File: src/rtl/matmul_seq_ctrl.sv
// Loop-nest sequencer for the matmul datapath: walks i/j/k for C = A * B, issues A/B
// reads and drives the MAC accumulate/clear strobes and the C write-back address.
module matmul_seq_ctrl #(
  parameter int unsigned M      = 4,
  parameter int unsigned N      = 4,
  parameter int unsigned K      = 4,
  parameter int unsigned RD_LAT = 1,
  parameter int unsigned ADDR_W = 8
) (
  input  logic              clk,
  input  logic              rst_n,
  input  logic              start,
  output logic              busy,
  output logic              done,
  output logic              rd_en,
  output logic [ADDR_W-1:0] a_addr,
  output logic [ADDR_W-1:0] b_addr,
  output logic              mac_en,
  output logic              mac_first,
  output logic              c_we,
  output logic [ADDR_W-1:0] c_addr
);

  localparam int unsigned DW = (RD_LAT + 1 > 1) ? $clog2(RD_LAT + 1) : 1;
  localparam logic [ADDR_W-1:0] MLast = ADDR_W'(M - 1);
  localparam logic [ADDR_W-1:0] NLast = ADDR_W'(N - 1);
  localparam logic [ADDR_W-1:0] KLast = ADDR_W'(K - 1);
  localparam logic [ADDR_W-1:0] NStep = ADDR_W'(N);
  localparam logic [DW-1:0]     DrainLast = DW'(RD_LAT);

  typedef enum logic [1:0] {StIdle, StRun, StDrain, StDone} state_e;

  state_e            state_q, state_d;
  logic              armed_q, armed_d;
  logic [ADDR_W-1:0] i_q, i_d, j_q, j_d, k_q, k_d;
  logic [ADDR_W-1:0] a_q, a_d, b_q, b_d, row_q, row_d, cc_q, cc_d;
  logic [DW-1:0]     cnt_q, cnt_d;
  logic              accept, last_rd;

  logic              rd_en_q, busy_q, done_q, c_we_q;
  logic [ADDR_W-1:0] c_addr_q;

  // Read-aligned tags shifted RD_LAT cycles to line up with returning read data.
  logic [RD_LAT-1:0] pe_q, pf_q, pl_q;
  logic [ADDR_W-1:0] pc_q [RD_LAT];

  // Next-state, start arming and loop counter / address stepping.
  always_comb begin
    state_d = state_q;
    armed_d = armed_q;
    i_d     = i_q;
    j_d     = j_q;
    k_d     = k_q;
    a_d     = a_q;
    b_d     = b_q;
    row_d   = row_q;
    cc_d    = cc_q;
    cnt_d   = cnt_q;
    accept  = (state_q == StIdle) && start && armed_q;
    last_rd = (state_q == StRun) && (i_q == MLast) && (j_q == NLast) && (k_q == KLast);

    if (accept) begin
      armed_d = 1'b0;
    end else if (!start) begin
      armed_d = 1'b1;
    end

    unique case (state_q)
      StIdle: begin
        if (accept) begin
          state_d = StRun;
          i_d     = '0;
          j_d     = '0;
          k_d     = '0;
          a_d     = '0;
          b_d     = '0;
          row_d   = '0;
          cc_d    = '0;
        end
      end
      StRun: begin
        cnt_d = '0;
        if (last_rd) begin
          state_d = StDrain;
        end else if (k_q != KLast) begin
          k_d = k_q + 1'b1;
          a_d = a_q + 1'b1;
          b_d = b_q + NStep;
        end else begin
          k_d  = '0;
          cc_d = cc_q + 1'b1;
          if (j_q != NLast) begin
            // Same row of A again, next column of B.
            j_d = j_q + 1'b1;
            a_d = row_q;
            b_d = j_q + 1'b1;
          end else begin
            // Next row of A starts right after the last element of this one.
            j_d   = '0;
            i_d   = i_q + 1'b1;
            a_d   = a_q + 1'b1;
            row_d = a_q + 1'b1;
            b_d   = '0;
          end
        end
      end
      StDrain: begin
        if (cnt_q == DrainLast) begin
          state_d = StDone;
        end else begin
          cnt_d = cnt_q + 1'b1;
        end
      end
      StDone: state_d = StIdle;
      default: state_d = StIdle;
    endcase
  end

  // Control state, counters and state-derived output flops.
  always_ff @(posedge clk or negedge rst_n) begin
    if (!rst_n) begin
      state_q <= StIdle;
      armed_q <= 1'b1;
      i_q     <= '0;
      j_q     <= '0;
      k_q     <= '0;
      a_q     <= '0;
      b_q     <= '0;
      row_q   <= '0;
      cc_q    <= '0;
      cnt_q   <= '0;
      rd_en_q <= 1'b0;
      busy_q  <= 1'b0;
      done_q  <= 1'b0;
    end else begin
      state_q <= state_d;
      armed_q <= armed_d;
      i_q     <= i_d;
      j_q     <= j_d;
      k_q     <= k_d;
      a_q     <= a_d;
      b_q     <= b_d;
      row_q   <= row_d;
      cc_q    <= cc_d;
      cnt_q   <= cnt_d;
      rd_en_q <= (state_d == StRun);
      busy_q  <= (state_d != StIdle);
      done_q  <= (state_d == StDone);
    end
  end

  // Read-to-MAC delay line and C write-back stage.
  always_ff @(posedge clk or negedge rst_n) begin
    if (!rst_n) begin
      pe_q     <= '0;
      pf_q     <= '0;
      pl_q     <= '0;
      for (int s = 0; s < RD_LAT; s++) pc_q[s] <= '0;
      c_we_q   <= 1'b0;
      c_addr_q <= '0;
    end else begin
      pe_q[0] <= rd_en_q;
      pf_q[0] <= rd_en_q && (k_q == '0);
      pl_q[0] <= rd_en_q && (k_q == KLast);
      pc_q[0] <= cc_q;
      for (int s = 1; s < RD_LAT; s++) begin
        pe_q[s] <= pe_q[s-1];
        pf_q[s] <= pf_q[s-1];
        pl_q[s] <= pl_q[s-1];
        pc_q[s] <= pc_q[s-1];
      end
      c_we_q <= pl_q[RD_LAT-1];
      if (pl_q[RD_LAT-1]) c_addr_q <= pc_q[RD_LAT-1];
    end
  end

  assign busy      = busy_q;
  assign done      = done_q;
  assign rd_en     = rd_en_q;
  assign a_addr    = a_q;
  assign b_addr    = b_q;
  assign mac_en    = pe_q[RD_LAT-1];
  assign mac_first = pf_q[RD_LAT-1];
  assign c_we      = c_we_q;
  assign c_addr    = c_addr_q;

endmodule

File: config.mk
export PLATFORM = ihp-sg13g2
export DESIGN_NAME = matmul_seq_ctrl
export DESIGN_NICKNAME = d
export VERILOG_FILES = /design/src/rtl/matmul_seq_ctrl.sv
export SDC_FILE = /design/constraint.sdc
export NUM_CORES = 1
export LEC_CHECK = 0
export ABC_AREA = 1
export BUFFER_PORTS_ARGS = -buffer_cell sg13g2_buf_2
export CORE_MARGIN = 22
export CORE_UTILIZATION = 29
export DETAILED_ROUTE_END_ITERATION = 8
export GPL_TIMING_DRIVEN = 1
export PLACE_DENSITY = 0.48
export REMOVE_ABC_BUFFERS = 1
export SLEW_MARGIN = 30
export SYNTH_ARGS = -nofsm -noshare
export SYNTH_HDL_FRONTEND = slang
export SYNTH_SLANG_ARGS = --single-unit
File: constraint.sdc
create_clock -name clk -period 1.5 [get_ports clk]
set_input_delay 0.225 -clock clk [delete_from_list [all_inputs] [get_ports clk]]
set_output_delay 0.225 -clock clk [all_outputs]
set_load 0.02 [all_outputs]
==> results of run 1 <==
state kept, by name, summed over array words and instances (netlist names), 2 cells and up:
name and count:
a_addr 8, b_addr 8, c_addr 8, cc_q 8, i_q 8, j_q 8
k_q 8, pc_q 8, row_q 8, state_q 2
worst max-delay path, delay by kind of cell (launching register included):
family                 cells  cell delay (ns)
AND/OR/NAND/NOR            6             0.70
buffers and inverters      2             0.26
flip-flops                 1             0.21
AO/OA/AOI/OAI              1             0.05
metal layers:
layer   vias up  GRT usage  share of wire
Metal2     1403      0.102           0.53
Metal3       25     0.0727           0.46
Metal5        -          0              0
Metal4        0          0          0.012
Metal1     1716          -              -
cells in the final DEF, fill, tap and decap left out, types with 7 or more instances in the layout:
cell and count:
nand2_1 105, dfrbpq_1 83, inv_1 61, o21ai_1 43, buf_1 39, nor2_1 38
buf_2 34, nand3_1 26, a21oi_1 24, buf_16 16, nor3_1 11, nand2b_1 10
mux2_1 8, xnor2_1 7
path summary, 6_finish.rpt:
kind	start	to	slack, ns	cells past startpoint
max	k_q[4]	row_q[0]	0.15	9
min	start	armed_q	0.11	3
max reg2reg	k_q[4]	row_q[0]	0.15	9
min reg2reg	pl_q	c_we	0.20	0
max in group asynchronous	rst_n	j_q[6]	0.89	3
min in group asynchronous	rst_n	mac_en	0.16	1
cell families after synthesis:
group	synth area share
AND/OR/NAND/NOR	0.248
buffers and inverters	0.0659
AO/OA/AOI/OAI	0.0871
flip-flops	0.559
multiplexers	0.0200
XOR/XNOR	0.0200
metrics by stage:
step           cells   util  power [uW]  TNS [ns]  worst slack [ns]
6_report         547  0.349        8240         0             0.153
5_1_grt          547  0.349        8670  -0.00163          -0.00163
4_1_cts          546  0.349        8340         0             0.122
3_5_place_dp     516  0.315        5950         0             0.162
3_3_place_gp     516  0.315        5930         0             0.216
2_1_floorplan    442      -        5280    -11.28            -0.456
final cells by class:
type | instances | area share
clock buffers | 17 | 0.0877
clock inverters | 13 | 0.00829
flip-flops and latches | 83 | 0.476
repair buffers | 75 | 0.0737
inverters | 52 | 0.0353
multi-input cells | 307 | 0.319
power by group:
part           total, uW  internal, uW  switching [uW]
sequential          4170          3870             297
clock               2350          1620             728
combinational       1720           694            1030
total               8240          6180            2050
==> flow_metrics.py, run 1 <==
metrics = {
    "power_and_ir_drop": {
        "p_leak_uw": 1.04,
        "peakVddDrop_v": 0.0323,
        "power_density_nw_per_um2": 965,
    },
    "timing": {
        "fin_crit_ns": 1.35,
        "fmax_ghz": 0.742,
        "period_share": 0.898,
        "worst_slew_margin_rel": 0.902,
        "worst_pin_slew_ns": 0.246,
        "whs_ns": 0.109,
        "drv_fanout": 1,
        "hold_viol_final": 0,
        "final-max-slew-violation-count": 0,
        "setup-violations-final": 0,
        "skew_ns": 0.00496,
    },
    "final_layout": {
        "num_antenna_cells": 0,
        "drive_above_1_share": 0.132,
        "syn_to_final_growth_pct": 17.5,
        "layout.nets": 539,
        "final_area_um2": 8540,
        "regArea_um2": 4070,
        "multi_input_area_um2": 2720,
        "fillers": 1590,
    },
    "yosys": {
        "synth.most_common_cell": "nand2_1",
        "synth_flop_cell": "dfrbpq_1",
        "ys_types": 31,
        "synth_area_um2": 7270,
        "synth_seq_cells": 83,
        "synth.avg_cell_area_um2": 16.0,
        "yosysTopAreaCell": "dfrbpq_1",
        "ys_seq_area_frac": 0.559,
        "synth_top_area_frac": 0.559,
        "synth_common_cells": "nand2_1 (105), dfrbpq_1 (83), inv_1 (48), o21ai_1 (43), nor2_1 (38)",
        "ys_warn_count": 1,
        "synthCells": 453,
        "yosys-top-cells-area": "dfrbpq_1 (56%), nand2_1 (10%), o21ai_1 (5.4%)",
    },
    "floorplan": {
        "die_h_um": 202,
        "nWellTaps": 0,
        "core_area_um2": 24500,
        "die_w_um": 202,
        "fp-row-count": 41,
        "pin_count": 33,
        "start_util": 0.297,
        "design.die.area_um2": 40900,
    },
    "clock_network": {
        "postCtsSetupRepairBufs": 0,
        "htreeDepth": 4,
        "cts_root_buf": "buf_8",
        "clkSlewWorstSetupHoldPaths_ns": 0.03,
        "cts_resized": 0,
        "cts.sinks": 83,
        "cts_buffer_depth": 2,
        "clk_latency_ns": 0.30,
        "cts_tree": "done",
        "holdBufCountCts": 0,
        "cts_buffers": 17,
    },
    "route": {
        "first_pass_iters": 5,
        "drt-metal2-wl_mm": 6.68,
        "route.vias.total": 3144,
        "drt_iter0_drc": 84,
        "wl_per_cell_um": 23.2,
        "route.metal4.wl_um": 147,
        "antenna_left": 0,
        "wl_mm": 12.7,
        "drc": 0,
        "dr_wl_metal3_mm": 5.89,
        "avgViaCountPerCell": 5.75,
    },
    "global_route": {
        "grt_usage": 0.0429,
        "overflow": 0,
        "grt_max_degree": 17,
        "grt_pass1_vias": 3173,
        "grt_pass1_wl_mm": 20.2,
        "antenna_found_initial": 0,
    },
    "run_status": {
        "status": "finished, violations left",
        "violations": "fanout limit",
    },
    "worst_setup_path": {
        "worstSetupStartpointType": "register",
        "path_cells": "nor2_2 -> nand3_1 -> nor3_2 -> nand2_2 -> nand3_1 -> buf_8 -> buf_1 -> nand2_1 -> o21ai_1",
        "cp_max_fo": 8,
        "critPathMaxStageDelay_ns": 0.21,
        "slowest_stage": "dfrbpq_1",
        "critPathKind": "reg2reg",
        "end_kind": "register",
        "worstPathRequired_ns": 1.67,
        "crit_top_cell": "nand3_1",
        "critical_path_arrival_ns": 1.51,
    },
    "placement": {
        "io_buffers": 32,
        "hpwl_mm": 9.49,
        "placed_area_um2": 7710,
        "gp_congestion": 0.493,
    },
    "flow_run": {
        "drv_cap": 0,
    },
    "min_path": {
        "hp-class": "in2reg",
    },
}
Note: power is estimated with default switching activity, not from simulation.
==> run 2: changes to the inputs <==
Settings changed: CELL_PAD_IN_SITES_DETAIL_PLACEMENT from default to 1, CELL_PAD_IN_SITES_GLOBAL_PLACEMENT from default to 2, PLACE_DENSITY 0.48 to 0.65.
==> flow_metrics.py, run 2 (synthesis gave the netlist of run 1 again) <==
metrics = {
    "clock_network": {
        "holdBufCountCts": 0,
        "htreeDepth": 4,
        "cts_buffer_depth": 2,
        "cts_buffers": 17,
        "clkSlewWorstSetupHoldPaths_ns": 0.03,
        "cts_tree": "done",
        "cts_root_buf": "buf_8",
        "cts.sinks": 83,
        "clk_latency_ns": 0.31,
    },
    "timing": {
        "skew_ns": 0.0246,
        "tns_ns": 0,
        "period_share": 0.877,
        "final-max-slew-violation-count": 0,
        "worst_pin_slew_ns": 0.258,
        "fin_crit_ns": 1.32,
        "drv_fanout": 1,
        "setup-violations-final": 0,
        "fmax_ghz": 0.760,
        "grt_setup_unrepaired": "false",
        "worst_slew_margin_rel": 0.897,
        "hold_viol_final": 0,
    },
    "global_route": {
        "antenna_found_initial": 0,
        "grt_usage": 0.0481,
        "grt_max_degree": 17,
        "overflow": 0,
        "grt_pass1_vias": 3439,
        "grt_pass1_wl_mm": 22.6,
    },
    "final_layout": {
        "num_antenna_cells": 0,
        "layout.nets": 541,
        "final_cell_mix": "nand2_1 (105), dfrbpq_1 (83), inv_1 (60)",
        "final_util": 0.350,
        "final_area_um2": 8570,
        "drive_above_1_share": 0.149,
        "syn_to_final_growth_pct": 17.9,
        "final_common_cell": "nand2_1",
    },
    "route": {
        "wl_per_cell_um": 25.2,
        "avgViaCountPerCell": 5.75,
        "drt_iter0_drc": 134,
        "wl_mm": 13.8,
        "route.metal4.wl_um": 122,
        "route.vias.total": 3156,
        "antenna_left": 0,
        "drc": 0,
        "dr_wl_metal3_mm": 6.20,
        "drt-metal2-wl_mm": 7.50,
        "first_pass_iters": 4,
    },
    "floorplan": {
        "design.die.area_um2": 40900,
        "nWellTaps": 0,
        "pin_count": 33,
        "fp-row-count": 41,
        "core_area_um2": 24500,
        "start_util": 0.297,
        "die_w_um": 202,
        "die_h_um": 202,
    },
    "power_and_ir_drop": {
        "p_leak_uw": 0.995,
        "peakVddDrop_v": 0.0272,
        "power_uw": 8300,
        "power_density_nw_per_um2": 969,
    },
    "worst_setup_path": {
        "worstPathRequired_ns": 1.69,
        "critPathKind": "reg2reg",
        "cp_max_fo": 7,
        "worstSetupStartpointType": "register",
        "end_kind": "register",
        "critical_path_arrival_ns": 1.51,
    },
    "placement": {
        "hpwl_mm": 10.5,
        "gp_congestion": 0.486,
        "placed_area_um2": 7710,
        "io_buffers": 32,
    },
    "flow_run": {
        "drv_cap": 0,
    },
    "run_status": {
        "status": "finished, violations left",
        "violations": "fanout limit",
    },
    "min_path": {
        "hp-class": "in2reg",
    },
}
==> run 2: cell count changes in the layout (fill, tap and decap cells not counted) <==
cell / delta
buf_2: +9
inv_1: -1
buf_1: -7
inv_2: +1
==> run 2: routing by layer <==
metal / GRT usage / vias to the layer above / part of all wire
Metal4: 0 / 0 / 0.0088
Metal1: - / 1710 / -
Metal3: 0.0791 / 23 / 0.45
Metal2: 0.117 / 1423 / 0.54
Metal5: 0 / - / 0
==> run 2: critical path, cell delays in order, from the launching register on <==
cell      delay [ns]
dfrbpq_1        0.19
inv_1           0.08
nand2_1         0.06
nor2_1          0.08
nand2_2         0.08
buf_2           0.12
nand2_1         0.13
buf_1           0.13
nor2b_2         0.22
nand2_1         0.09
nand2_1         0.04
==> run 2: report_power, final <==
part           internal (uW)  total, uW  switching, uW
Sequential              3870       4190            320
Combinational            705       1750           1050
Clock                   1620       2360            738
==> run 2: repair_timing <==
action / CTS / global route
setup buffers: 0 / 5
setup endpoints to repair: 0 / 21
resized for setup: 0 / 2
==> run 2: metrics by stage <==
stage | hold WS (ns) | instances | setup WS, ns
after global placement | 0.218 | 513 | 0.0551
after floorplan | 0.203 | 442 | -0.456
after global routing | 0.0388 | 549 | 0.0212
after CTS | 0.101 | 544 | 0.0583
final | 0.101 | 549 | 0.184
after detailed placement | 0.210 | 514 | 0.0664
==> run 2: final timing paths <==
kind	cells past startpoint	end	slack [ns]	startpoint
setup / recovery	10	i_q[2]	0.18	j_q[6]
hold / removal	3	armed_q	0.10	start
min in group asynchronous	1	i_q[3]	0.18	rst_n
setup reg to reg	10	i_q[2]	0.18	j_q[6]
hold reg to reg	0	mac_en	0.22	rd_en
max in group asynchronous	4	row_q[4]	0.77	rst_n
==> run 2: layout make-up <==
cell class / count / area (um2)
multi-input combinational: 307 / 2720
inverter: 52 / 303
sequential: 83 / 4070
clock inverter: 13 / 70.8
clock buffer: 17 / 749
timing repair buffer: 77 / 660
fill: 1733 / 15900
==> run 3: changes to the inputs <==
Settings changed: CORE_MARGIN 22 to 20, PLACE_DENSITY 0.65 to default, PLACE_DENSITY_LB_ADDON from default to 0.1, SLEW_MARGIN 30 to 5.
==> flow_metrics.py, run 3 (synthesis gave the netlist of run 1 again) <==
metrics = {
    "power_and_ir_drop": {
        "p_sw_frac": 0.256,
        "p_switching_uw": 2130,
        "p_seq_frac": 0.501,
        "p_int_uw": 6200,
        "p_leak_uw": 0.986,
        "power_density_nw_per_um2": 964,
        "peakVddDrop_v": 0.00566,
        "comb_power_share": 0.216,
        "power_frac_clock": 0.284,
    },
    "final_layout": {
        "layout.nets": 549,
        "syn_to_final_growth_pct": 18.9,
        "final_common_cell": "nand2_1",
        "final_cell_mix": "nand2_1 (104), dfrbpq_1 (83), inv_1 (61)",
        "final_util": 0.353,
        "drive_above_1_share": 0.142,
        "num_antenna_cells": 0,
    },
    "clock_network": {
        "holdBufCountCts": 0,
        "cts.sinks": 83,
        "cts_root_buf": "buf_8",
        "clk_latency_ns": 0.30,
        "clkSlewWorstSetupHoldPaths_ns": 0.03,
        "cts_buffer_depth": 2,
        "cts_buffers": 17,
        "htreeDepth": 4,
        "cts_tree": "done",
    },
    "timing": {
        "worst_pin_slew_ns": 0.244,
        "fin_crit_ns": 1.32,
        "grt_setup_unrepaired": "false",
        "fmax_ghz": 0.757,
        "skew_ns": 0.0168,
        "hold_viol_final": 0,
        "final-max-slew-violation-count": 0,
        "period_share": 0.881,
        "fin_ws_ns": 0.179,
        "drv_fanout": 1,
        "setup-violations-final": 0,
        "worst_slew_margin_rel": 0.903,
    },
    "route": {
        "wl_per_cell_um": 26.5,
        "drt_iter0_drc": 105,
        "route.metal4.wl_um": 72,
        "route.vias.total": 3240,
        "avgViaCountPerCell": 5.82,
        "drc": 0,
        "antenna_left": 0,
        "first_pass_iters": 4,
        "drt-metal2-wl_mm": 7.91,
        "wl_mm": 14.7,
        "dr_wl_metal3_mm": 6.76,
    },
    "floorplan": {
        "nWellTaps": 0,
        "pin_count": 33,
        "core_area_um2": 24500,
        "die_w_um": 198,
        "die_h_um": 198,
        "fp-row-count": 41,
        "design.die.area_um2": 39300,
        "start_util": 0.297,
    },
    "placement": {
        "dp_slack_ns": 0.0931,
        "io_buffers": 32,
        "gp_congestion": 0.482,
        "hpwl_mm": 11.2,
    },
    "global_route": {
        "grt_usage": 0.0530,
        "grt_pass1_wl_mm": 23.2,
        "grt_pass1_vias": 3525,
        "antenna_found_initial": 0,
        "grt_max_degree": 17,
        "overflow": 0,
    },
    "min_path": {
        "hp-class": "in2reg",
        "hold_start": "start",
    },
    "worst_setup_path": {
        "timing.rr.start": "k_q[4]",
        "worstPathRequired_ns": 1.68,
        "critPathMaxStageDelay_ns": 0.21,
        "end_kind": "register",
        "slowest_stage": "dfrbpq_1",
        "cp-startpoint": "k_q[4]",
        "cp_max_fo": 8,
        "worstSetupStartpointType": "register",
        "path_cells": "nor2_2 -> nand3_1 -> nor3_2 -> nand2_2 -> nand3_1 -> buf_4 -> buf_1 -> nand2_1 -> o21ai_1",
        "crit_top_cell": "nand3_1",
        "critPathKind": "reg2reg",
        "critical_path_arrival_ns": 1.50,
    },
    "run_status": {
        "status": "finished, violations left",
        "violations": "fanout limit",
    },
    "flow_run": {
        "drv_cap": 0,
    },
}
-- run 3: changes by cell type in the layout (fill, tap and decap cells not counted), sizes merged --
cell and delta:
buf +8
-- run 3: through the flow --
step | hold WS [ns] | setup TNS, ns | instances | instance area [um2] | total power, uW
2_1_floorplan | 0.203 | -11.28 | 442 | 7090 | 5280
3_3_place_gp | 0.214 | 0 | 523 | 7750 | 5990
3_5_place_dp | 0.220 | 0 | 523 | 7750 | 6020
4_1_cts | 0.0925 | 0 | 553 | 8570 | 8430
5_1_grt | 0.0473 | 0 | 557 | 8640 | 8810
6_report | 0.107 | 0 | 557 | 8640 | 8330
-- run 3: cell type report --
cell class | instances | area (um2)
clock buffer | 17 | 749
clock inverter | 13 | 70.8
fill | 1754 | 15800
inverter | 52 | 301
multi-input combinational | 307 | 2730
sequential | 83 | 4070
timing repair buffer | 85 | 722
-- run 3: final timing paths --
kind	to	slack, ns	cells after the start
setup / recovery	cc_q[2]	0.18	9
hold / removal	armed_q	0.11	3
setup reg to reg	cc_q[2]	0.18	9
hold reg to reg	mac_en	0.22	0
max in group asynchronous	b_addr[6]	0.87	3
min in group asynchronous	cc_q[3]	0.16	1
-- run 3: routing by layer --
metal,vias up,part of all wire,track usage
Metal5,-,0,0
Metal4,0,0.0049,0
Metal2,1490,0.54,0.129
Metal3,21,0.46,0.0877
Metal1,1729,-,-
-- run 3: power by group through the flow --
stage | Sequential [uW] | Combinational, uW | Clock, uW
2_1_floorplan | 4280 | 1000 | 0
3_5_place_dp | 4200 | 1820 | 0
6_report | 4170 | 1800 | 2360
4_1_cts | 4180 | 1830 | 2430
5_1_grt | 4230 | 2050 | 2520
3_3_place_gp | 4190 | 1800 | 0
-- run 3: what timing repair did --
item	CTS	global route
setup endpoints to repair	0	21
setup buffers	0	4
resized for setup	0	5
-- run 3: critical path: cells and delay by family (launching register included) --
kind            cells  cell delay [ns]
compound gates      1             0.04
buf+inv             2             0.32
flops               1             0.21
simple gates        6             0.64
